$ cat src/rtl/cpu_pkg.sv
// Shared CPU-pipeline types and constants for the stage select/handshake blocks.
// Slicing helper keeps flattened-bus indexing consistent across modules.
package cpu_pkg;

  localparam int DATA_W = 8;

  typedef struct packed {
    logic              valid;
    logic [DATA_W-1:0] data;
    logic [1:0]        sel;
    logic              err;
  } stage_hs_t;

  function automatic int slice_lsb(input int idx, input int width);
    return idx * width;
  endfunction

endpackage

$ cat src/rtl/skid_buffer.sv
// Two-entry valid/ready register slice with a global stall; in_ready depends on
// registered state and stage_wait only, never on out_ready.
module skid_buffer #(
  parameter int WIDTH = 8
) (
  input  logic             clk,
  input  logic             rst,
  input  logic             stage_wait,
  input  logic             in_valid,
  output logic             in_ready,
  input  logic [WIDTH-1:0] in_data,
  output logic             out_valid,
  input  logic             out_ready,
  output logic [WIDTH-1:0] out_data
);

  logic             r_live;
  logic             r_main_vld;
  logic [WIDTH-1:0] r_main_dat;
  logic             r_skid_vld;
  logic [WIDTH-1:0] r_skid_dat;
  logic             w_in_fire;
  logic             w_out_fire;

  // r_live keeps in_ready low until the first edge after reset release
  assign in_ready   = r_live & ~r_skid_vld & ~stage_wait;
  assign w_in_fire  = in_valid & in_ready;
  assign w_out_fire = r_main_vld & out_ready & ~stage_wait;
  assign out_valid  = r_main_vld;
  assign out_data   = r_main_dat;

  always_ff @(posedge clk or posedge rst) begin
    if (rst) begin
      r_live     <= 1'b0;
      r_main_vld <= 1'b0;
      r_main_dat <= '0;
      r_skid_vld <= 1'b0;
      r_skid_dat <= '0;
    end else begin
      r_live <= 1'b1;
      if (!r_main_vld) begin
        if (w_in_fire) begin
          r_main_vld <= 1'b1;
          r_main_dat <= in_data;
        end
      end else if (w_out_fire) begin
        if (r_skid_vld) begin
          r_main_dat <= r_skid_dat;
          r_skid_vld <= 1'b0;
        end else if (w_in_fire) begin
          r_main_dat <= in_data;
        end else begin
          r_main_vld <= 1'b0;
        end
      end else if (w_in_fire) begin
        r_skid_vld <= 1'b1;
        r_skid_dat <= in_data;
      end
    end
  end

endmodule

$ cat src/rtl/mux_nto1_pipe.sv
// N:1 word select feeding a stallable skid buffer; one cycle from accept to
// out_valid, throughput one word per cycle, out-of-range selects yield zero + err.
module mux_nto1_pipe
  import cpu_pkg::*;
#(
  parameter int WIDTH  = DATA_W,
  parameter int NUM_IN = 4,
  parameter int SEL_W  = $clog2(NUM_IN)
) (
  input  logic                    clk,
  input  logic                    rst,
  input  logic                    stage_wait,
  input  logic                    in_valid,
  output logic                    in_ready,
  input  logic [SEL_W-1:0]        select_bits,
  input  logic [NUM_IN*WIDTH-1:0] d_in,
  output logic                    out_valid,
  input  logic                    out_ready,
  output logic [WIDTH-1:0]        data_out,
  output logic [SEL_W-1:0]        sel_out,
  output logic                    sel_err
);

  localparam int PW = WIDTH + SEL_W + 1;

  logic [WIDTH-1:0] w_word;
  logic             w_err;
  logic [PW-1:0]    w_in_pld;
  logic [PW-1:0]    w_out_pld;

  always_comb begin
    w_word = '0;
    for (int i = 0; i < NUM_IN; i++) begin
      if (select_bits == SEL_W'(i)) w_word = d_in[slice_lsb(i, WIDTH) +: WIDTH];
    end
  end

  assign w_err    = (int'(select_bits) >= NUM_IN);
  assign w_in_pld = {w_err, select_bits, w_word};

  skid_buffer #(.WIDTH(PW)) u_skid (
    .clk        (clk),
    .rst        (rst),
    .stage_wait (stage_wait),
    .in_valid   (in_valid),
    .in_ready   (in_ready),
    .in_data    (w_in_pld),
    .out_valid  (out_valid),
    .out_ready  (out_ready),
    .out_data   (w_out_pld)
  );

  assign {sel_err, sel_out, data_out} = w_out_pld;

endmodule

$ cat config.mk
export PLATFORM = asap7
export DESIGN_NAME = mux_nto1_pipe
export DESIGN_NICKNAME = d
export VERILOG_FILES = /design/src/rtl/cpu_pkg.sv /design/src/rtl/skid_buffer.sv /design/src/rtl/mux_nto1_pipe.sv
export SDC_FILE = /design/constraint.sdc
export NUM_CORES = 1
export LEC_CHECK = 0
export ABC_AREA = 1
export BUFFER_PORTS_ARGS = -buffer_cell BUFx2_ASAP7_75t_R
export CAP_MARGIN = 20
export CORE_UTILIZATION = 39
export CORNER = TC
export CTS_BUF_LIST = BUFx16f_ASAP7_75t_R
export DETAILED_ROUTE_END_ITERATION = 12
export GPL_TIMING_DRIVEN = 0
export MAX_ROUTING_LAYER = M5
export SYNTH_ARGS = -nofsm -noshare
export SYNTH_HDL_FRONTEND = slang
export SYNTH_SLANG_ARGS = --single-unit
$ cat constraint.sdc
# times in ps, capacitances in fF
create_clock -name clk -period 285 [get_ports clk]
set_input_delay 57 -clock clk [delete_from_list [all_inputs] [get_ports clk]]
set_output_delay 57 -clock clk [all_outputs]
set_load 10 [all_outputs]
# Word-level counts from Yosys, hierarchy flattened
# Index checks and enable logic that the tools add are counted.
dict set report word_totals {
  ff_bits 24
  latch_bits 0
  ram_bits 0
  mem_bits_ro 0
  inputBits 39
  output_inout_bits 13
  elab_cells 35
  mem_count 0
}
dict set report classes {
  add_sub_neg 0
  n_mul 0
  n_div 0
  order_cmp 0
  eq_ne 4
  n_shift 0
  muxes 14
  bitwise_logic 8
  n_reduce_logical 4
}
# cell count
set ops {}
lappend ops {{2-to-1 mux 11 bit} 4}
lappend ops {{2-to-1 mux 8 bit} 4}
lappend ops {{2-to-1 mux 1 bit} 6}
lappend ops {{bitwise AND 1 bit} 5}
lappend ops {{== test 2 bit (second input constant)} 2}
lappend ops {{NOT 1 bit} 3}
lappend ops {{AND reduction 3 bit} 1}
lappend ops {{== test 2 x 1 -> 1 bit (second input constant)} 1}
lappend ops {{zero test 2 bit} 1}
lappend ops {{!= test 2 bit (second input constant)} 1}
lappend ops {{AND reduction 2 bit} 1}
lappend ops {{nonzero test 2 bit} 1}

# Logic depth before layout (Yosys ltp)
# Gate-level depths: netlist of run 1.
dict set report logic_depth {
  ltp_word 9
  depth_mapped 8
}

# By module
# A second synthesis of run 1 with hierarchy kept.
dict set report unflattened {
  cells_unflattened 237
  area_unflattened_um2 31.172
}
# mod n_inst cells_per_inst area_per_inst_um2 seq_area_each_um2
set by_module_without_submodules {}
lappend by_module_without_submodules {skid_buffer 1 149 22.716 9.477}
lappend by_module_without_submodules {mux_nto1_pipe 1 88 8.456 0.000}

# Worst setup path after synthesis of run 1
# Ideal clock, no wire load.
dict set report synth_timing {
  path_type {register to register}
  startpoint {register u_skid.r_main_vld, in the netlist u_skid.out_valid}
  endpoint {register u_skid.r_main_dat[4], in the netlist u_skid.out_data[4]}
  setup_time_ps 26.1
  arrival_time_ps 206.8
  t_required_ps 258.9
  path_slack_ps 52.1
  stages_incl_launch_ff 7
  synth_period_minus_slack_ps 232.9
  path_cell_list {DFFASRHQNx1 INVx3 OA21x2 INVx3 BUFx12f AOI21x1 AOI21x1}
}
dict set report synth_between {
  elab_chain_len 3
  word_cells_on_any_way 4
  cone_classes {1 x eq/ne; 1 x mux; 2 x bitwise}
}
# element line_no
set synth_lines {}
lappend synth_lines {{start, declared} skid_buffer.sv:18} ;# logic r_main_vld;
lappend synth_lines {{start signal, assigned} skid_buffer.sv:35} ;# r_main_vld <= 1'b0;
lappend synth_lines {{start signal, assigned} skid_buffer.sv:43} ;# r_main_vld <= 1'b1;
lappend synth_lines {{start signal, assigned} skid_buffer.sv:53} ;# r_main_vld <= 1'b0;
lappend synth_lines {{bitwise AND 1 bit (2 in a row)} skid_buffer.sv:28} ;# assign w_out_fire = r_main_vld & out_ready & ~stage_wait;
lappend synth_lines {{!= test 2 bit (no line)} --}
lappend synth_lines {{end signal, assigned} skid_buffer.sv:44} ;# r_main_dat <= in_data;
lappend synth_lines {{end signal, assigned} skid_buffer.sv:48} ;# r_main_dat <= r_skid_dat;
lappend synth_lines {{end signal, assigned} skid_buffer.sv:51} ;# r_main_dat <= in_data;
lappend synth_lines {{end, declared} skid_buffer.sv:19} ;# logic [WIDTH-1:0] r_main_dat;
# Parallel ways exist; a longest one is shown, timed or not.
# A chain may end at the register's enable or synchronous reset.

# Worst setup path in the final report of run 1
dict set report layout_timing {
  startpoint {register u_skid.r_skid_vld}
  endpoint {output port in_ready}
}
dict set report layout_between {
  elab_chain_len 3
}
# element line_no
set layout_lines {}
lappend layout_lines {{start, declared} skid_buffer.sv:20} ;# logic r_skid_vld;
lappend layout_lines {{start signal, assigned} skid_buffer.sv:37} ;# r_skid_vld <= 1'b0;
lappend layout_lines {{start signal, assigned} skid_buffer.sv:49} ;# r_skid_vld <= 1'b0;
lappend layout_lines {{start signal, assigned} skid_buffer.sv:56} ;# r_skid_vld <= 1'b1;
lappend layout_lines {{NOT 1 bit} skid_buffer.sv:26} ;# assign in_ready = r_live & ~r_skid_vld & ~stage_wait;
lappend layout_lines {{bitwise AND 1 bit (2 in a row)} skid_buffer.sv:26}
lappend layout_lines {{end, declared} mux_nto1_pipe.sv:14} ;# output logic in_ready,
# Every way passes these cells.

==> results of run 1 <==
[placed cells by master, fill, tap and decap left out, drive strengths merged, types with 2 or more instances in the layout]
cell type  synthesis  layout
OAI21             14      14
NOR2              28      28
BUF               10      62
DFFASRHQN         24      24
AND2               2       2
AOI21             18      18
NOR3              16      16
TIEHI              1      25
OA21              10      10
AND3               9       9
NAND2             29      29
INV               48      49
[registers in the layout (all words and copies together), names as in the netlist]
name               flops
u_skid.r_live          1
u_skid.r_skid_vld      1
u_skid.r_skid_dat     10
u_skid.out_valid       1
u_skid.out_data       11
[layout make-up]
cell class	count	area [µm²]	share of cell area (%)
Multi-Input combinational cell	129	13.8	40.6
Sequential cell	24	9.10	26.8
Timing Repair Buffer	49	3.57	10.5
Inverter	48	2.27	6.69
Tap cell	60	1.75	5.15
Buffer	10	1.39	4.08
Tie cell	25	1.09	3.22
Clock buffer	3	0.962	2.83
Clock inverter	1	0.0583	0.172
[worst min-delay path, stage by stage]
cell,delay [ps]
BUFx2,14
AND3x1,26
OAI21x1,10
[cells by family after synthesis]
logic type | synth area share [%]
other | 0.164
buffers and inverters | 13.8
flip-flops | 34.2
AND/OR/NAND/NOR | 33.7
AO/OA/AOI/OAI | 18.2
[power by group through the flow]
stage               logic, mW  registers, mW  clock network (mW)
floorplan              0.0281         0.0698                   0
global placement       0.0395         0.0698                   0
detailed placement     0.0397         0.0698                   0
CTS                    0.0397         0.0685               0.112
global route           0.0418         0.0684               0.114
finish                 0.0392         0.0685               0.110
[per-layer routing]
layer | routed length, µm | vias to the layer above | global-route usage, %
M6 | 0 | 0 | -
M2 | 209 | 910 | 14.3
M7 | 0 | - | -
M3 | 196 | 82 | 11.3
M1 | - | 776 | -
M4 | 38 | 17 | 2.03
M5 | 16 | 0 | 1.62
[synth_stat cells]
| cell | instances | share of area [%] |
|---|---|---|
| AOI21x1 | 18 | 7.9 |
| INVx1 | 42 | 6.9 |
| NAND2x2 | 3 | 1.6 |
| NOR2x1 | 28 | 9.2 |
| AND3x1 | 9 | 3.0 |
| TIEHIx1 | 1 | 0.16 |
| INVx6 | 1 | 0.44 |
| INVx2 | 3 | 0.66 |
| BUFx12f | 1 | 0.99 |
| NOR3x1 | 16 | 9.6 |
| INVx3 | 2 | 0.55 |
| AO21x1 | 1 | 0.33 |
| DFFASRHQNx1 | 24 | 34 |
| NAND2x1 | 26 | 8.6 |
| OAI21x1 | 14 | 6.1 |
| AND4x2 | 1 | 0.44 |
| BUFx2 | 1 | 0.27 |
| AND2x4 | 1 | 0.55 |
| BUFx6f | 6 | 3.3 |
| OR3x1 | 1 | 0.33 |
| BUFx3 | 2 | 0.66 |
| OA21x2 | 10 | 3.8 |
| AND2x2 | 1 | 0.33 |
[through the flow]
stage	worst slack [ps]	std cells
final	25.8	349
after CTS	24.7	349
after global placement	48.5	345
after detailed placement	46.1	345
after global routing	16.7	349
after floorplan	52.1	236
[worst min-delay path by stage]
stage / slack (ps) / end / cells after the start
2_1_floorplan: 66 / u_skid.r_skid_vld / 1
3_3_place_gp: 66 / u_skid.out_data[8] / 3
3_5_place_dp: 67 / u_skid.out_data[9] / 3
4_1_cts: 58 / u_skid.r_skid_vld / 3
5_1_grt: 58 / u_skid.r_skid_vld / 3
6_report: 58 / u_skid.r_skid_vld / 3
==> reports/qor.csv, run 1 <==
stage,metric,value,unit
cts,cts-root-buf,BUFx16f,
critical_path,arrival,202,ps
sta,hold_viol,0,
critical_path,cp_top_family,flip-flops,
critical_path,path_buf_inv,3,
critical_path,r2r-start,u_skid.r_skid_vld,
critical_path,rrSetupSlack,48,ps
power_and_ir_drop,p_leak,28.1,nW
final_layout,fin_nets,329,
critical_path,cp.required,228,ps
critical_path,crit_chain,INVx2 -> OR3x1 -> INVx1 -> BUFx2,
critical_path,reg2reg_to,u_skid.out_data[10],
floorplan,io_pins,52,
job,timing.max_cap.violations,0,
floorplan,die_h,10.3,µm
global_route,grt_overflow,0,
sta,fmaxAchievable,3860,MHz
synth,yosysSeqAreaShare,34.2,%
route,drc,0,
power_and_ir_drop,total_power,0.218,mW
global_route,grt_max_degree,25,
power_and_ir_drop,power.share.clock,50.5,%
floorplan,row_count,30,
power_and_ir_drop,p_int,0.158,mW
cts,max-clock-path-buffers,2,
synth,ys_warn_count,1,
placed_design,portBuffers,49,
route,routed_via_density,5.11,
synth,ys_ff_latch,24,
synth,synth_cell_types,23,
floorplan,design.core.area,66.5,µm²
cts,cts_max_level,1,
global_route,grt_pass1_wl,794,µm
worst_hold_path,min-delay-path-class,in2reg,
route,post_drt_wl_per_cell,1.32,µm
floorplan,dieArea,105,µm²
power_and_ir_drop,combinationalPowerShare,18.0,%
power_and_ir_drop,p_per_area,6410,mW/mm²
final_layout,area_growth,27.8,%
sta,fin_crit_sh,90.9,%
power_and_ir_drop,peakVddDrop,2.37,mV
sta,skew,2.15,ps
floorplan,die_x,10.3,µm
route,vias,1785,
critical_path,cp-end-kind,output port,
cts,cts_num_sinks,24,
synth,postSynthAreaPerCell,0.125,µm²
final_layout,design_area,34.0,µm²
placed_design,placed_area,33.0,µm²
critical_path,crit_start,u_skid.r_skid_vld,
final_layout,diodes,0,
critical_path,worst_setup_path_start_kind,register,
sta,fin_crit,259,ps
synth,syn_inst,212,
critical_path,cp_slowest_cell,DFFASRHQNx1,
synth,synth_area,26.6,µm²
power_and_ir_drop,p_sw_share,27.5,%
power_and_ir_drop,switchingPower,0.0598,mW
route,drt_iter0_drc,4,
power_and_ir_drop,p_seq_share,31.4,%
cts,path_clk_slew,12,ps
cts,cts_buffers,3,
cts,holdBufCountCts,0,
global_route,grt_pass1_vias,1793,
global_route,grt.total_usage,7.76,%
cts,cts_setup_buffers,0,
route,routed_wl,461,µm
critical_path,cpPeakStageDelay,73,ps
route,ant_nets,0,
floorplan,start_util,40.0,%
final_layout,fin_util,51.1,%
placed_design,dp_hpwl,379,µm
cts,cts_resized,0,
cts,clock_latency,37,ps
sta,fin_setup_tns,0,ps
sta,holdWs,58.5,ps
sta,grt_setup_unrepaired,no,
sta,slew_violations,0,
status,status,"finished, final reports clean",
route,drt_pre_antenna_iters,2,
sta,max-slew-margin-rel,36.3,%
critical_path,endpoint,in_ready,
worst_hold_path,worstHoldStart,out_ready,
sta,worst_slew_pin_slew,204,ps
critical_path,cp.depth,4,
cts,cts_tree,built,
critical_path,crit_fanout,4,
sta,report.final.setup_viol,0,
critical_path,ff2ff_path_depth,5,
placed_design,place_congestion,0.541,
critical_path,crit_type,reg2out,
final_layout,layout-drive-gt1-share,29.4,%
final_layout,fillers,395,
Note: power is estimated with default switching activity, not from simulation.
==> run 2: changes to the inputs <==
Settings changed: SETUP_SLACK_MARGIN set to 40.0.
==> run 2 against run 1 <==
  * Worst setup slack better by 22 ps
  * Design area rose by 1.1%
  * Sequential power is essentially flat
  * First-iteration DRC count stayed put
  * Fmax increased by 9.2%
  * Clock power is essentially flat
  * Via count shrank 0.17%
  * Worst hold slack better by 0.14 ps
==> reports/qor.csv, run 2 (same netlist as run 1, synthesis figures left out) <==
stage,metric,value,unit,change
route,drt_pre_antenna_iters,2,,unchanged
floorplan,die_h,10.3,µm,unchanged
sta,max-slew-margin-rel,36.7,%,was 36.3%
cts,cts_max_level,1,,unchanged
final_layout,area_growth,29.2,%,was 27.8%
route,routed_via_density,5.06,,was 5.11
sta,grt_setup_unrepaired,yes,,was no
cts,cts_buffers,3,,unchanged
critical_path,crit_type,reg2reg,,was reg2out
critical_path,cp-end-kind,register,,was output port
status,status,"finished, final reports clean",,unchanged
sta,fin_crit_sh,83.3,%,was 90.9%
power_and_ir_drop,p_leak,29.1,nW,was 28.1 nW
placed_design,place_congestion,0.541,,unchanged
critical_path,worst_setup_path_start_kind,register,,unchanged
floorplan,die_x,10.3,µm,unchanged
sta,fmaxAchievable,4210,MHz,was 3860 MHz
cts,max-clock-path-buffers,2,,unchanged
route,drt_iter0_drc,4,,unchanged
final_layout,fin_util,51.7,%,was 51.1%
floorplan,start_util,40.0,%,unchanged
final_layout,diodes,0,,unchanged
sta,fin_crit,237,ps,was 259 ps
power_and_ir_drop,peakVddDrop,2.37,mV,about the same
global_route,grt.total_usage,7.76,%,unchanged
sta,worst_slew_pin_slew,203,ps,was 204 ps
cts,clock_latency,37,ps,about the same
global_route,grt_pass1_wl,795,µm,was 794 µm
sta,skew,1.85,ps,was 2.15 ps
final_layout,layout_commonest_cell,BUFx2,,unchanged
placed_design,portBuffers,49,,unchanged
critical_path,cpPeakStageDelay,61,ps,was 73 ps
final_layout,final_cell_mix,"BUFx2, INVx1, NOR2x1, NAND2x1, TIEHIx1",,unchanged
cts,cts_num_sinks,24,,unchanged
sta,hold_viol,0,,unchanged
route,vias,1782,,was 1785
route,post_drt_wl_per_cell,1.31,µm,was 1.32 µm
critical_path,cp_slowest_cell,DFFASRHQNx1,,unchanged
global_route,grt_overflow,0,,unchanged
route,routed_wl,460,µm,was 461 µm
cts,path_clk_slew,11,ps,was 12 ps
final_layout,layout-drive-gt1-share,30.1,%,was 29.4%
final_layout,design_area,34.4,µm²,was 34.0 µm²
floorplan,row_count,30,,unchanged
floorplan,dieArea,105,µm²,unchanged
placed_design,placed_area,33.0,µm²,unchanged
sta,fin_setup_tns,0,ps,unchanged
power_and_ir_drop,p_per_area,6340,mW/mm²,was 6410 mW/mm²
worst_hold_path,min-delay-path-class,in2reg,,unchanged
floorplan,design.core.area,66.5,µm²,unchanged
final_layout,multi_input_area,13.8,µm²,unchanged
route,drc,0,,unchanged
critical_path,crit_top_cell,BUFx6f,,
final_layout,final-seq-area,9.10,µm²,unchanged
job,timing.max_cap.violations,0,,unchanged
final_layout,fillers,397,,was 395
cts,cts_tree,built,,unchanged
sta,worst_slack,47.6,ps,was 25.8 ps
critical_path,ff2ff_path_depth,7,,was 5
cts,cts-root-buf,BUFx16f,,unchanged
floorplan,io_pins,52,,unchanged
worst_hold_path,holdPathStages,3,,unchanged
critical_path,crit_fanout,10,,was 4
critical_path,arrival,257,ps,was 202 ps
sta,report.final.setup_viol,0,,unchanged
placed_design,dp_slack,46.1,ps,unchanged
final_layout,fin_nets,332,,was 329
sta,slew_violations,0,,unchanged
global_route,grt_max_degree,25,,unchanged
route,ant_nets,0,,unchanged
placed_design,dp_hpwl,379,µm,unchanged
critical_path,cp.required,304,ps,was 228 ps
critical_path,crit_chain,BUFx3 -> AND4x2 -> BUFx6f -> NAND2x2 -> BUFx6f -> NAND2x1 -> OA21x2,,was INVx2 -> OR3x1 -> INVx1 -> BUFx2
final_layout,largest_register_ff_count,11,,unchanged
global_route,grt_pass1_vias,1799,,was 1793
## run 2: worst paths after layout
check / start / endpoint / slack [ps]
max: u_skid.r_skid_vld / u_skid.r_skid_dat[7] / 48
min: out_ready / u_skid.r_skid_vld / 59
max reg2reg: u_skid.r_skid_vld / u_skid.r_skid_dat[7] / 48
min reg2reg: u_skid.out_data[9] / u_skid.out_data[9] / 66
max in group asynchronous: rst / u_skid.r_skid_dat[0] / 180
min in group asynchronous: rst / u_skid.out_data[9] / 69
## run 2: repair_timing
action / 4_1_cts / 5_1_grt
resized for setup: 1 / 1
setup endpoints to repair: 1 / 4
hold buffers: 0 / 0
setup buffers: 2 / 1
## run 2: layout make-up
class,count,area share (%)
Multi-Input combinational cell,129,40.2
Sequential cell,24,26.5
Timing Repair Buffer,52,11.5
Inverter,48,6.62
Tap cell,60,5.09
Buffer,10,4.03
Tie cell,25,3.18
Clock buffer,3,2.80
Clock inverter,1,0.170
## run 2: per-stage QoR
stage | instances | total power [mW] | hold slack (ps)
after floorplan | 236 | 0.0979 | 65.9
after global placement | 345 | 0.109 | 66.1
after detailed placement | 345 | 0.110 | 66.7
after CTS | 351 | 0.220 | 57.7
after global routing | 352 | 0.225 | 58.2
final | 352 | 0.218 | 58.6
## run 2: critical path, delay by kind of cell (launching register included)
kind	cells	cell delay (ps)
and+or+nand+nor	3	62
DFF	1	61
AOI/OAI and AO/OA	1	23
buffers and inverters	3	72
## run 2: metal layers
metal / track usage (%) / routed length, µm
M2: 14.3 / 209
M3: 11.3 / 195
M4: 2.03 / 38
M5: 1.62 / 16
M6: - / 0
M7: - / 0
## run 2: report_power, final
part | switching (mW) | total [mW] | leakage (nW) | internal [mW]
registers | 0.000113 | 0.0685 | 4.08 | 0.0684
logic | 0.0235 | 0.0392 | 23.4 | 0.0157
clock network | 0.0362 | 0.110 | 1.59 | 0.0739
total | 0.0598 | 0.218 | 29.1 | 0.158
==> run 3: changes to the inputs <==
Clock period 285 ps to 210 ps, I/O delays scaled along.
==> run 3 against run 2 <==
  * First-iteration DRC count rose to 5.0 times the previous value
  * Via count up 8.5%
  * The flow now finishes with violations (negative setup slack)
  * Die area did not move
  * Largest power group unchanged
  * Design area up 12%
==> reports/qor.csv, run 3 (same netlist as run 1, synthesis figures left out) <==
stage,metric,value,unit,change
status,status,finished with violations,,"was finished, final reports clean"
status,violations,negative setup slack,,
cts,cts-root-buf,BUFx16f,,unchanged
final_layout,fillers,368,,was 397
sta,skew,1.87,ps,was 1.85 ps
final_layout,layout-drive-gt1-share,42.0,%,was 30.1%
global_route,grt.m4_usage,1.91,%,was 2.03%
sta,report.final.setup_viol,22,,was 0
sta,hold_viol,0,,unchanged
worst_hold_path,worstHoldStart,out_ready,,unchanged
floorplan,dieArea,105,µm²,unchanged
final_layout,layout_commonest_cell,BUFx2,,unchanged
job,timing.max_cap.violations,0,,unchanged
sta,grt_setup_unrepaired,yes,,unchanged
sta,fmaxAchievable,4380,MHz,was 4210 MHz
cts,clock_latency,37,ps,about the same
sta,slew_violations,0,,unchanged
placed_design,place_congestion,0.535,,was 0.541
route,ant_nets,0,,unchanged
global_route,grt_overflow,0,,unchanged
final_layout,diodes,0,,unchanged
worst_hold_path,min-delay-path-class,in2reg,,unchanged
cts,cts_num_sinks,24,,unchanged
final_layout,area_growth,45.2,%,was 29.2%
route,routed_via_density,5.13,,was 5.06
placed_design,dp_slack,-32.9,ps,was 46.1 ps
placed_design,placed_area,33.0,µm²,about the same
global_route,grt.total_usage,8.47,%,was 7.76%
floorplan,start_util,40.0,%,unchanged
floorplan,io_pins,52,,unchanged
sta,fin_setup_tns,-326,ps,was 0 ps
global_route,grt-busiest-layer,M2,,unchanged
critical_path,r2r-start,u_skid.r_skid_vld,,unchanged
critical_path,worst_setup_path_start_kind,register,,unchanged
floorplan,design.core.area,66.5,µm²,unchanged
sta,fin_crit,228,ps,was 237 ps
power_and_ir_drop,p_per_area,7680,mW/mm²,was 6340 mW/mm²
floorplan,die_x,10.3,µm,unchanged
critical_path,cp-end-kind,register,,unchanged
global_route,use_m3,13.0,%,was 11.3%
critical_path,arrival,247,ps,was 257 ps
power_and_ir_drop,peakVddDrop,3.12,mV,was 2.37 mV
route,drc,0,,unchanged
route,routed_wl,510,µm,was 460 µm
route,m4_length,32,µm,was 38 µm
route,vias,1933,,was 1782
placed_design,portBuffers,49,,unchanged
placed_design,dp_hpwl,380,µm,was 379 µm
final_layout,fin_nets,357,,was 332
cts,path_clk_slew,12,ps,was 11 ps
cts,cts_max_level,1,,unchanged
final_layout,final-seq-area,9.10,µm²,unchanged
critical_path,ff2ff_path_depth,7,,unchanged
floorplan,die_h,10.3,µm,unchanged
global_route,grt_pass1_vias,1882,,was 1799
global_route,use_m2,14.9,%,was 14.3%
critical_path,crit_fanout,4,,was 10
final_layout,final_cell_mix,"BUFx2, INVx1, BUFx6f, NOR2x1, TIEHIx1",,"was BUFx2, INVx1, NOR2x1, NAND2x1, TIEHIx1"
critical_path,rrSetupSlack,-18,ps,was 48 ps
cts,cts_buffers,3,,unchanged
cts,max-clock-path-buffers,2,,unchanged
power_and_ir_drop,total_power,0.297,mW,was 0.218 mW
route,m3RoutedLength,244,µm,was 195 µm
final_layout,multi_input_area,14.2,µm²,was 13.8 µm²
power_and_ir_drop,p_leak,40.8,nW,was 29.1 nW
route,wl_m2,211,µm,was 209 µm
route,drt_pre_antenna_iters,2,,unchanged
worst_hold_path,holdPathStages,3,,unchanged
final_layout,fin_cells,377,,was 352
route,drt_iter0_drc,20,,was 4
sta,worst_slew_pin_slew,204,ps,was 203 ps
global_route,grt_max_degree,25,,unchanged
sta,worst_slack,-18.2,ps,was 47.6 ps
cts,cts_tree,built,,unchanged
placed_design,dp_cells,345,,unchanged
route,post_drt_wl_per_cell,1.35,µm,was 1.31 µm
critical_path,crit_type,reg2reg,,unchanged
worst_hold_path,holdPathEnd,u_skid.r_skid_vld,,unchanged
critical_path,reg2reg_to,u_skid.out_data[7],,was u_skid.r_skid_dat[7]
sta,max-slew-margin-rel,36.4,%,was 36.7%
floorplan,row_count,30,,unchanged
final_layout,largest_register_ff_count,11,,unchanged
sta,fin_crit_sh,109,%,was 83.3%
global_route,grt_pass1_wl,860,µm,was 795 µm
final_layout,design_area,38.6,µm²,was 34.4 µm²
critical_path,cp.required,228,ps,was 304 ps
## run 3: cell count changes in the layout (fill, tap and decap cells not counted), sizes merged
cell | before | now
BUF | 65 | 90
## run 3: metal layers
layer	up-vias	part of all wire (%)
M1	832	-
M2	1001	41
M3	82	48
M4	18	6.3
M5	0	3.9
M6	0	0
M7	-	0
## run 3: cell type report
class	count	area share, %
Sequential cell	24	23.6
Multi-Input combinational cell	129	36.8
Clock buffer	3	2.49
Clock inverter	1	0.151
Inverter	48	6.50
Buffer	10	3.93
Timing Repair Buffer	77	19.2
Tie cell	25	2.83
Tap cell	60	4.53
## run 3: worst max-delay path, cell delays in order (launching register included)
cell         delay, ps
DFFASRHQNx1         69
INVx2               10
OR3x1               35
BUFx3               23
OAI21x1             18
BUFx3               28
AOI21x1             12
AOI21x1             13
## run 3: worst max path at each step
stage,depth (start not counted),to,start,slack [ps]
global route,7,u_skid.out_data[4],u_skid.r_skid_vld,-24
finish,7,u_skid.out_data[7],u_skid.r_skid_vld,-18
floorplan,6,u_skid.r_skid_dat[9],u_skid.out_valid,-19
CTS,4,in_ready,u_skid.r_skid_vld,-18
detailed placement,5,u_skid.out_data[9],u_skid.r_skid_vld,-33
global placement,5,u_skid.out_data[9],u_skid.r_skid_vld,-34
## run 3: timing repair
| item | 4_1_cts | 5_1_grt |
|---|---|---|
| hold endpoints to repair | 0 | 0 |
| setup buffers | 21 | 3 |
| cloned | 3 | 1 |
| setup endpoints to repair | 36 | 36 |
| hold buffers | 0 | 0 |
| resized for setup | 67 | 7 |
| pin swaps | 2 | 5 |
## run 3: per-stage QoR
stage               util [%]  hold slack, ps
detailed placement      49.6            66.7
finish                  58.1            42.7
floorplan                  -            64.9
global placement        49.6            66.2
CTS                     56.9            42.6
global route            58.1            43.1
## run 3: report_power, final
part	switching [mW]	leakage, nW	internal (mW)
sequential	0.000167	4.08	0.0928
clock	0.0500	1.59	0.100
combinational	0.0321	35.2	0.0213
total	0.0822	40.8	0.214
